`config.mk`:
```
export PLATFORM = ihp-sg13g2
export DESIGN_NAME = pipe_hazard_ctrl
export DESIGN_NICKNAME = d
export VERILOG_FILES = /design/src/rtl/pipe_pkg.sv /design/src/rtl/pipe_mem_wait_timer.sv /design/src/rtl/pipe_hazard_ctrl.sv
export SDC_FILE = /design/constraint.sdc
export NUM_CORES = 1
export LEC_CHECK = 0
export BUFFER_PORTS_ARGS = -buffer_cell sg13g2_buf_2
export CAP_MARGIN = 20
export CORE_AREA = 17 17 80 83
export CTS_CLUSTER_SIZE = 8
export DETAILED_ROUTE_END_ITERATION = 7
export DIE_AREA = 0 0 97 100
export GPL_TIMING_DRIVEN = 0
export PLACE_DENSITY_LB_ADDON = 0.08
export SLEW_MARGIN = 10
export SYNTH_ARGS = -nofsm -noshare
export SYNTH_HDL_FRONTEND = slang
export SYNTH_SLANG_ARGS = --single-unit
```
`constraint.sdc`:
```
create_clock -name clk -period 0.93 [get_ports clk]
set_input_delay 0 -clock clk [delete_from_list [all_inputs] [get_ports clk]]
set_output_delay 0 -clock clk [all_outputs]
set_load 0.05 [all_outputs]
```
`src/rtl/pipe_pkg.sv`:
```
// Shared types and constants for the pipeline hazard controller.
// Control bundles are listed in the order
// {pc_we, if_id_we, if_id_flush, id_ex_bubble, ex_mem_we, mem_wb_bubble}.
package pipe_pkg;

   localparam int REG_W = 5;
   localparam logic [REG_W-1:0] ZERO_REG = 5'd0;

   typedef enum logic [1:0] {
      RUN      = 2'd0,
      MEM_WAIT = 2'd1,
      ERR      = 2'd2
   } state_t;

   typedef struct packed {
      logic pc_we;
      logic if_id_we;
      logic if_id_flush;
      logic id_ex_bubble;
      logic ex_mem_we;
      logic mem_wb_bubble;
   } ctrl_t;

   // Safe "nothing moves, nothing commits" pattern used in reset and ERR.
   localparam ctrl_t FREEZE_CTRL = 6'b001101;
   // Memory wait: whole front end holds, MEM_WB gets a bubble.
   localparam ctrl_t HOLD_CTRL   = 6'b000001;
   // Taken branch: kill IF_ID and ID instruction, redirect PC.
   localparam ctrl_t BRANCH_CTRL = 6'b111110;
   // Load-use: hold PC/IF_ID, insert one bubble into ID_EX.
   localparam ctrl_t STALL_CTRL  = 6'b000110;
   // Normal flow.
   localparam ctrl_t GO_CTRL     = 6'b110010;

   // Saturating 16-bit increment for the statistics counters.
   function automatic logic [15:0] sat_inc16(input logic [15:0] v);
      logic [15:0] r;
      if (v == 16'hFFFF) begin
         r = v;
      end else begin
         r = v + 16'd1;
      end
      return r;
   endfunction

endpackage

```
`src/rtl/pipe_mem_wait_timer.sv`:
```
// Counts consecutive memory-wait cycles and flags when the limit is reached.
// The counter saturates at MEM_TIMEOUT-1 so it can never wrap.
module pipe_mem_wait_timer #(
   parameter int MEM_TIMEOUT = 16,
   parameter int CNT_W       = 5
) (
   input  logic clk,
   input  logic rst_n,
   input  logic clr,
   input  logic inc,
   output logic expired
);

   localparam logic [CNT_W-1:0] LAST_CNT = CNT_W'(MEM_TIMEOUT - 1);

   logic [CNT_W-1:0] cnt_r;

   // Wait counter: clear has priority, then saturating increment.
   always_ff @(posedge clk or negedge rst_n) begin
      if (!rst_n) begin
         cnt_r <= {CNT_W{1'b0}};
      end else if (clr) begin
         cnt_r <= {CNT_W{1'b0}};
      end else if (inc && (cnt_r != LAST_CNT)) begin
         cnt_r <= cnt_r + CNT_W'(1);
      end else begin
         cnt_r <= cnt_r;
      end
   end

   assign expired = (cnt_r == LAST_CNT);

endmodule

```
`src/rtl/pipe_hazard_ctrl.sv`:
```
// Pipeline hazard controller: load-use stalls, branch flushes, memory waits
// and a sticky memory-timeout error. Controls are combinational from the
// FSM state and current inputs. Optional statistics counters are built when
// HAZARD_STATS_EN is defined.
module pipe_hazard_ctrl #(
   parameter int REG_W       = pipe_pkg::REG_W,
   parameter int MEM_TIMEOUT = 16,
   parameter int CNT_W       = 5
) (
   input  logic             clk,
   input  logic             rst_n,
   input  logic [REG_W-1:0] id_rs,
   input  logic [REG_W-1:0] id_rt,
   input  logic             id_uses_rt,
   input  logic             ex_mem_read,
   input  logic [REG_W-1:0] ex_rt,
   input  logic             ex_branch_taken,
   input  logic             mem_req,
   input  logic             mem_ready,
   output logic             pc_we,
   output logic             if_id_we,
   output logic             if_id_flush,
   output logic             id_ex_bubble,
   output logic             ex_mem_we,
   output logic             mem_wb_bubble,
   output logic             timeout_err,
   output logic [1:0]       state
`ifdef HAZARD_STATS_EN
   ,
   output logic [15:0]      stall_cnt,
   output logic [15:0]      flush_cnt,
   output logic [15:0]      wait_cnt
`endif
);

   import pipe_pkg::*;

   state_t state_r;
   state_t state_nxt_s;
   ctrl_t  ctrl_s;
   logic   load_use_s;
   logic   hold_s;
   logic   expired_s;
   logic   timeout_err_r;
   logic   is_stall_s;
   logic   is_flush_s;
   logic   is_wait_s;

   // Register 0 is hard-wired, so a load targeting it never stalls.
   assign load_use_s = ex_mem_read && (ex_rt != REG_W'(ZERO_REG)) &&
                       ((ex_rt == id_rs) || (id_uses_rt && (ex_rt == id_rt)));

   // Memory still busy: either already waiting or a fresh access not done.
   assign hold_s = !mem_ready && ((state_r == MEM_WAIT) || mem_req);

   pipe_mem_wait_timer #(
      .MEM_TIMEOUT (MEM_TIMEOUT),
      .CNT_W       (CNT_W)
   ) u_timer (
      .clk     (clk),
      .rst_n   (rst_n),
      .clr     (state_r != MEM_WAIT),
      .inc     (state_r == MEM_WAIT),
      .expired (expired_s)
   );

   // FSM state register.
   always_ff @(posedge clk or negedge rst_n) begin
      if (!rst_n) begin
         state_r <= RUN;
      end else begin
         state_r <= state_nxt_s;
      end
   end

   // FSM next-state logic.
   always_comb begin
      state_nxt_s = state_r;
      case (state_r)
         RUN: begin
            if (mem_req && !mem_ready) begin
               state_nxt_s = MEM_WAIT;
            end else begin
               state_nxt_s = RUN;
            end
         end
         MEM_WAIT: begin
            if (mem_ready) begin
               state_nxt_s = RUN;
            end else if (expired_s) begin
               state_nxt_s = ERR;
            end else begin
               state_nxt_s = MEM_WAIT;
            end
         end
         ERR: begin
            state_nxt_s = ERR;
         end
         default: begin
            state_nxt_s = RUN;
         end
      endcase
   end

   // Pipeline controls, priority ERR > memory wait > branch > load-use.
   always_comb begin
      ctrl_s     = GO_CTRL;
      is_stall_s = 1'b0;
      is_flush_s = 1'b0;
      is_wait_s  = 1'b0;
      if (!rst_n) begin
         ctrl_s = FREEZE_CTRL;
      end else if (state_r == ERR) begin
         ctrl_s = FREEZE_CTRL;
      end else if (hold_s) begin
         ctrl_s    = HOLD_CTRL;
         is_wait_s = 1'b1;
      end else if (ex_branch_taken) begin
         ctrl_s     = BRANCH_CTRL;
         is_flush_s = 1'b1;
      end else if (load_use_s) begin
         ctrl_s     = STALL_CTRL;
         is_stall_s = 1'b1;
      end else begin
         ctrl_s = GO_CTRL;
      end
   end

   // Sticky timeout flag, raised together with the transition into ERR.
   always_ff @(posedge clk or negedge rst_n) begin
      if (!rst_n) begin
         timeout_err_r <= 1'b0;
      end else if ((state_r == MEM_WAIT) && !mem_ready && expired_s) begin
         timeout_err_r <= 1'b1;
      end else begin
         timeout_err_r <= timeout_err_r;
      end
   end

   assign pc_we         = ctrl_s.pc_we;
   assign if_id_we      = ctrl_s.if_id_we;
   assign if_id_flush   = ctrl_s.if_id_flush;
   assign id_ex_bubble  = ctrl_s.id_ex_bubble;
   assign ex_mem_we     = ctrl_s.ex_mem_we;
   assign mem_wb_bubble = ctrl_s.mem_wb_bubble;
   assign timeout_err   = timeout_err_r;
   assign state         = state_r;

`ifdef HAZARD_STATS_EN
   logic [15:0] stall_cnt_r;
   logic [15:0] flush_cnt_r;
   logic [15:0] wait_cnt_r;

   // Saturating event counters for load-use bubbles, flushes and wait cycles.
   always_ff @(posedge clk or negedge rst_n) begin
      if (!rst_n) begin
         stall_cnt_r <= 16'd0;
         flush_cnt_r <= 16'd0;
         wait_cnt_r  <= 16'd0;
      end else begin
         stall_cnt_r <= is_stall_s ? sat_inc16(stall_cnt_r) : stall_cnt_r;
         flush_cnt_r <= is_flush_s ? sat_inc16(flush_cnt_r) : flush_cnt_r;
         wait_cnt_r  <= is_wait_s  ? sat_inc16(wait_cnt_r)  : wait_cnt_r;
      end
   end

   assign stall_cnt = stall_cnt_r;
   assign flush_cnt = flush_cnt_r;
   assign wait_cnt  = wait_cnt_r;
`else
   logic unused_stats_s;
   assign unused_stats_s = is_stall_s ^ is_flush_s ^ is_wait_s;
`endif

endmodule

```
==> out/metrics.csv, run 1 <==
stage;metric;value;unit
setup_path;Worst setup startpoint;u_timer.cnt_r[0]$_DFFE_PN0P_;
die;Die ar.;0.009700;mm2
sta;Max Clock Freq;1084;MHz
setup_path;Critical R2R Capture;state[0]$_DFF_PN0_;
layout;Fillers;255;
die;initial core utilization;0.2447;
sta;setup repair after global routing missed its margin;yes;
logic_synthesis;syn_nets;82;
layout;Post-Layout Cell Count;101;
logic_synthesis;top-area cell type share of the netlist area;0.4244;
pwr;Cell Pwr Density;560.1;mW/mm2
logic_synthesis;Synth area leader;dfrbpq_1;
sta;Final Hold Fails;0;
setup_path;Arr. time, crit path;960;ps
sta;period utilization;0.9918;
grt;largest net degree at the start of global routing;9;
sta;Pins Over Slew Limit;0;
detailed_routing;DR WL/cell;22.84;um
logic_synthesis;count of cell types in the netlist;20;
placed_design;gpl congestion;0.4796;
clock_network;clk sinks;8;
setup_path;CP peak stage delay;220;ps
setup_path;critical path class;reg -> reg;
setup_path;worst path required time;960;ps
sta;Final Skew;8.009;ps
clock_network;CTS tree;built;
die;num rows;16;
setup_path;worst setup path endpoint;state[0]$_DFF_PN0_;
detailed_routing;WL final;2307;um
sta;setup ws final;7.630;ps
grt;overall fraction of global-route tracks in use;0.03544;
setup_path;worst reg2reg startpoint;u_timer.cnt_r[0]$_DFFE_PN0P_;
logic_synthesis;Post-Synthesis Cells;60;
logic_synthesis;Yosys reg bits;8;
pwr;Leak;148.7;nW
layout;Core Util, Final;0.4082;
grt;grt total ovfl;0;
sta;Slew HR;0.9130;
layout;area grow syn2layout;66.80;%
die;DIE WIDTH;97;um
logic_synthesis;top area cells in the synthesized netlist;dfrbpq_1 (42%), xor2_1 (13%), nand2b_1 (4.9%), xnor2_1 (4.7%), a21oi_1 (3.9%);
sta;Setup-failing EPs final;0;
grt;first-pass GRT wire length;3564;um
grt;initial antenna violation count;0;
detailed_routing;DRT Pass-1 Iters;2;
detailed_routing;Via Count;500;
clock_network;cts bufs inserted;3;
setup_path;CP endpoint kind;flip-flop;
placed_design;PortBufs;30;
sta;pins over their fanout limit;0;
job;max-cap viol count;0;
setup_path;CP Cell Sequence;and3_2 > nand3b_1 > buf_2 > a21oi_1 > nor3_1;
detailed_routing;Remaining DRCs;0;
detailed_routing;post-DR vias/cell;4.950;
sta;Least-Margin Pin Slew;218.0;ps
logic_synthesis;register area share after synthesis;0.4244;
die;IO Count;31;
setup_path;crit path launch type;flip-flop;
clock_network;Clock transition at path regs;50;ps
setup_path;CP max FO;5;
die;chip height;100;um
grt;vias in the first global route;579;
clock_network;Skew-Pair Late Insertion Delay;150;ps
status;outcome;finished clean;
die;core area;0.003774;mm2
clock_network;worst-case clock buffer depth;2;
pwr;VDD IR-drop max;2.841;mV
setup_path;worst-case reg-to-reg path depth;5;
layout;share of post-route cells with drive strength above 1;0.4455;
layout;fin nets;124;
clock_network;H-tree lvl count;1;
sta;minimum clock period;922.4;ps
detailed_routing;starting DRC count in detailed routing;13;
layout;antenna cell count;0;
logic_synthesis;syn avg cell area;15.39;um2
setup_path;R2R Setup Slk;8;ps
placed_design;DP HPWL;1878;um
logic_synthesis;synth warn;1;
placed_design;Post-Place Setup Slack;-129.3;ps
setup_path;slowest stage cell, crit path;dfrbpq_1;
clock_network;clock root buffer;buf_2;
die;tap cell count;0;
placed_design;dpl cells;91;
hold_path;Hold Crit Class;in -> async;
logic_synthesis;cell area after synthesis;923.5;um2
detailed_routing;DRT antenna net count;0;
-- placed cells by master (no fill, tap or decap), types with 3 or more instances in the layout --
master,count
buf_1,6
xnor2_1,3
xor2_1,8
buf_8,6
nand3_1,3
nand2b_1,5
dfrbpq_2,3
buf_2,24
inv_1,3
nand2_1,4
a21oi_1,4
dfrbpq_1,5
buf_16,3
-- stage by stage --
| stage | area (um2) | hold slack (ps) | setup TNS [ps] | power (mW) |
|---|---|---|---|---|
| floorplan | 947.1 | 58.72 | -814.5 | 0.5902 |
| global placement | 1219 | 141.7 | -310.3 | 0.6591 |
| detailed placement | 1227 | 137.5 | -373.4 | 0.6614 |
| CTS | 1475 | 14.97 | -29.60 | 0.8595 |
| global route | 1540 | 5.754 | -485.0 | 0.9054 |
| finish | 1540 | 20.08 | 0 | 0.8628 |
-- sequential cells by signal (all words and copies together) (netlist names) --
name           count
state              2
timeout_err        1
u_timer.cnt_r      5
-- worst min path at each step --
| stage | cells after the start | slack, ps | from | endpoint |
|---|---|---|---|---|
| floorplan | 1 | 60 | mem_ready | state[0]$_DFF_PN0_ |
| global placement | 2 | 140 | mem_ready | state[0]$_DFF_PN0_ |
| detailed placement | 2 | 140 | mem_ready | state[0]$_DFF_PN0_ |
| CTS | 1 | 10 | rst_n | u_timer.cnt_r[4]$_DFFE_PN0P_ |
| global route | 1 | 6 | rst_n | u_timer.cnt_r[4]$_DFFE_PN0P_ |
| finish | 1 | 20 | rst_n | u_timer.cnt_r[4]$_DFFE_PN0P_ |
-- final cells by class --
cell class | count | area, um2 | area share
Timing Repair Buffer | 37 | 526.2 | 0.3416
Inverter | 4 | 23.59 | 0.01531
Clock buffer | 4 | 34.47 | 0.02238
Buffer | 1 | 23.59 | 0.01531
Multi-Input combinational cell | 47 | 535.2 | 0.3475
Sequential cell | 8 | 397.4 | 0.2580
-- layer usage --
layer   up-vias  part of all wire  wire, um  track usage
Metal5        -                 0         0            0
Metal4        0                 0         0            0
Metal1      290                 -         -            -
Metal3        0              0.41       944      0.05621
Metal2      210              0.59      1363      0.09057
-- report_power, final --
| part | internal, mW | switching, mW |
|---|---|---|
| logic | 0.125 | 0.104 |
| registers | 0.479 | 0.00706 |
| clock network | 0.0757 | 0.0712 |
| total | 0.680 | 0.182 |
-- kinds of logic after synthesis --
| group | after synthesis | share of synthesized area |
|---|---|---|
| xor+xnor | 11 | 0.1729 |
| flops | 8 | 0.4244 |
| buf+inv | 5 | 0.03143 |
| simple gates | 27 | 0.2692 |
| compound gates | 9 | 0.1022 |
-- critical path, delay by kind of cell, from the launching register on --
family / cells / cell delay (ps)
simple gates: 3 / 380
flops: 1 / 220
buf+inv: 1 / 130
compound gates: 1 / 80
-- what timing repair did --
| action | in CTS | in global routing |
|---|---|---|
| pin swaps | 9 | 2 |
| endpoints found under the setup margin | 7 | 10 |
| endpoints found under the hold margin | 1 | 0 |
| gates resized for setup | 15 | 8 |
| hold buffers | 1 | 0 |
| setup buffers | 5 | 0 |
-- synth_stat cells, drive strengths merged --
library cell / n
xor2: 8
inv: 4
nor2b: 2
o21ai: 2
and3: 1
nor2: 3
nor3: 4
nand3b: 1
nor4: 2
a21oi: 4
a21o: 2
xnor2: 3
buf: 1
nand3: 3
or2: 1
dfrbpq: 8
nand2b: 5
and4: 1
a221oi: 1
nand2: 4
Power figures use the tool's default switching activity.
==> run 2: changes to the inputs <==
--- a/config.mk
+++ b/config.mk
@@ -5,7 +5,7 @@
 export SDC_FILE = /design/constraint.sdc
 export NUM_CORES = 1
 export LEC_CHECK = 0
-export BUFFER_PORTS_ARGS = -buffer_cell sg13g2_buf_2
+export BUFFER_PORTS_ARGS = -buffer_cell sg13g2_buf_4
 export CAP_MARGIN = 20
 export CORE_AREA = 17 17 80 83
 export CTS_CLUSTER_SIZE = 8
==> run 2 against run 1 <==
Net effect:
- global-route usage about the same
- power grew 2.2%
- combinational power rose by 6%
- final area increased by 6.8%
- final cell count is 4.0% higher
- non-clock buffer count up 4
- register-to-register slack gained 20 ps
- critical endpoint is now pc_we
==> out/metrics.csv, run 2 (synthesis results as in run 1) <==
stage;metric;value;unit;change
detailed_routing;Via Count;505;;+1.0%
placed_design;Post-Place Setup Slack;-75.02;ps;+54.27 ps
setup_path;Arr. time, crit path;920;ps;-40 ps
placed_design;PortBufs;30;;unchanged
die;tap cell count;0;;unchanged
pwr;internal cell power;0.6941;mW;+2.0%
clock_network;Skew-Pair Late Insertion Delay;160;ps;about the same
grt;overall fraction of global-route tracks in use;0.03499;;-0.0004457
setup_path;critical path class;reg -> out;;
layout;antenna cell count;0;;unchanged
setup_path;crit path launch type;flip-flop;;
sta;pins over their fanout limit;0;;unchanged
pwr;Switch Pwr;0.1875;mW;+2.8%
detailed_routing;Remaining DRCs;0;;unchanged
layout;Sequential Area;397.4;um2;unchanged
layout;area grow syn2layout;78.19;%;
layout;fin nets;128;;+3.2%
grt;vias in the first global route;575;;-0.69%
sta;Final TNS setup;0;ps;unchanged
layout;max reg flops;5;;unchanged
setup_path;CP max FO;3;;-2
sta;Setup-failing EPs final;0;;unchanged
clock_network;clock root buffer;buf_2;;
clock_network;cts bufs inserted;3;;unchanged
detailed_routing;WL final;2276;um;-1.3%
die;initial core utilization;0.2447;;unchanged
sta;Final Hold Fails;0;;unchanged
sta;minimum clock period;920.5;ps;-1.887 ps
clock_network;worst-case clock buffer depth;2;;unchanged
sta;final hold slack;80.46;ps;+60.38 ps
grt;first-pass GRT wire length;3427;um;-3.8%
die;num rows;16;;unchanged
die;core area;0.003774;mm2;unchanged
die;DIE WIDTH;97;um;unchanged
hold_path;Hold Crit Class;in -> reg;;
sta;Least-Margin Pin Slew;216.9;ps;-1.124 ps
detailed_routing;DR WL/cell;21.68;um;-5.1%
layout;share of post-route cells with drive strength above 1;0.4190;;-0.02650
clock_network;CTS tree;built;;
sta;Max Clock Freq;1086;MHz;+0.21%
layout;Fillers;241;;-5.5%
clock_network;H-tree lvl count;1;;unchanged
layout;most common library cell in the layout ignoring fill and taps;buf_4;;
layout;Top reg by flops;u_timer.cnt_r;;
placed_design;DP HPWL;1871;um;-0.39%
setup_path;worst path required time;930;ps;-30 ps
setup_path;CP endpoint kind;primary output;;
clock_network;Clock transition at path regs;50;ps;about the same
pwr;VDD IR-drop max;2.121;mV;-25%
grt;initial antenna violation count;0;;unchanged
die;chip height;100;um;unchanged
pwr;Sw Ratio;0.2127;;+0.001320
status;outcome;finished clean;;
sta;Pins Over Slew Limit;0;;unchanged
pwr;Clk pwr share;0.174;;+0.004
placed_design;dpl cells;91;;unchanged
placed_design;gpl congestion;0.4819;;+0.48%
sta;setup ws final;9.517;ps;+1.887 ps
detailed_routing;starting DRC count in detailed routing;27;;+14
job;max-cap viol count;0;;unchanged
pwr;Cell Pwr Density;535.8;mW/mm2;-4.3%
pwr;Final Total Pwr;0.8817;mW;+2.2%
pwr;combinational share of power;0.275;;+0.009
detailed_routing;DRT antenna net count;0;;unchanged
sta;Slew HR;0.9135;;about the same
grt;grt total ovfl;0;;unchanged
layout;Post-Layout Cell Count;105;;+4.0%
die;IO Count;31;;unchanged
sta;period utilization;0.9898;;-0.002029
clock_network;clk sinks;8;;unchanged
layout;commonest cells after routing, fill and taps aside;buf_4 (25), xor2_1 (8), buf_1 (8);;
pwr;part of the power in registers;0.551;;-0.013
sta;setup repair after global routing missed its margin;yes;;
die;Die ar.;0.009700;mm2;unchanged
pwr;Leak;146.0;nW;-1.8%
detailed_routing;post-DR vias/cell;4.810;;-2.8%
sta;Final Skew;8.869;ps;+0.8605 ps
grt;largest net degree at the start of global routing;9;;unchanged
detailed_routing;DRT Pass-1 Iters;4;;+2
layout;area of the multi-input gates;528.0;um2;-1.4%
==> run 2: cell count changes in the layout (fill, tap and decap cells not counted) <==
cell | previous run | this run
dlygate4sd3_1 | 1 | 2
inv_1 | 3 | 4
buf_1 | 6 | 8
buf_8 | 6 | 5
buf_2 | 24 | 4
nor3_1 | 2 | 3
buf_4 | 2 | 25
inv_2 | 1 | 0
buf_16 | 3 | 2
nor3_2 | 2 | 1
==> run 2: layer usage <==
layer | track usage | vias to the layer above | wire, um | part of all wire
Metal3 | 0.05659 | 0 | 934 | 0.41
Metal2 | 0.08791 | 207 | 1341 | 0.59
Metal1 | - | 298 | - | -
Metal4 | 0 | 0 | 0 | 0
Metal5 | 0 | - | 0 | 0
==> run 2: power by group through the flow <==
stage | Combinational (mW) | Clock (mW) | Sequential, mW
2_1_floorplan | 0.0888 | 0 | 0.501
3_3_place_gp | 0.197 | 0 | 0.494
3_5_place_dp | 0.198 | 0 | 0.493
4_1_cts | 0.229 | 0.158 | 0.485
5_1_grt | 0.258 | 0.170 | 0.487
6_report | 0.242 | 0.154 | 0.486
==> run 2: repair_timing <==
item                                    4_1_cts  5_1_grt
gates cloned                                  0        0
hold buffers                                  1        1
endpoints found under the hold margin         1        1
pin swaps                                     9        7
resized for setup                             6        7
endpoints found under the setup margin        6       11
setup buffers                                 5        3
==> run 2: final cells by class <==
class                      count  share of cell area
multi-input combinational     47              0.3208
buffer                         1             0.01433
timing repair buffer          41              0.3892
clock buffer                   4             0.02095
inverter                       4             0.01323
sequential                     8              0.2415
==> run 2: path summary, 6_finish.rpt <==
path                                               from                            to  slack [ps]  cells past startpoint
min                                             mem_req            state[0]$_DFF_PN0_          80                      4
max in group asynchronous                         rst_n  u_timer.cnt_r[4]$_DFFE_PN0P_         520                      2
max                                  state[0]$_DFF_PN0_                         pc_we          10                      6
max reg2reg                u_timer.cnt_r[0]$_DFFE_PN0P_            state[0]$_DFF_PN0_          30                      6
min reg2reg                          state[1]$_DFF_PN0_            state[0]$_DFF_PN0_         290                      1
min in group asynchronous                         rst_n  u_timer.cnt_r[1]$_DFFE_PN0P_         260                      2
==> run 2: worst max-delay path: stages, from the launching register on <==
cell      delay [ps]
dfrbpq_2         190
nor2b_2           80
o21ai_1          130
nand2b_1         110
nor2_2            90
buf_8             90
buf_16            70
==> run 2: per-stage QoR <==
| step | util | area [um2] |
|---|---|---|
| 6_report | 0.4361 | 1646 |
| 5_1_grt | 0.4361 | 1646 |
| 3_3_place_gp | 0.3663 | 1383 |
| 2_1_floorplan | - | 947.1 |
| 4_1_cts | 0.4087 | 1542 |
| 3_5_place_dp | 0.3683 | 1390 |
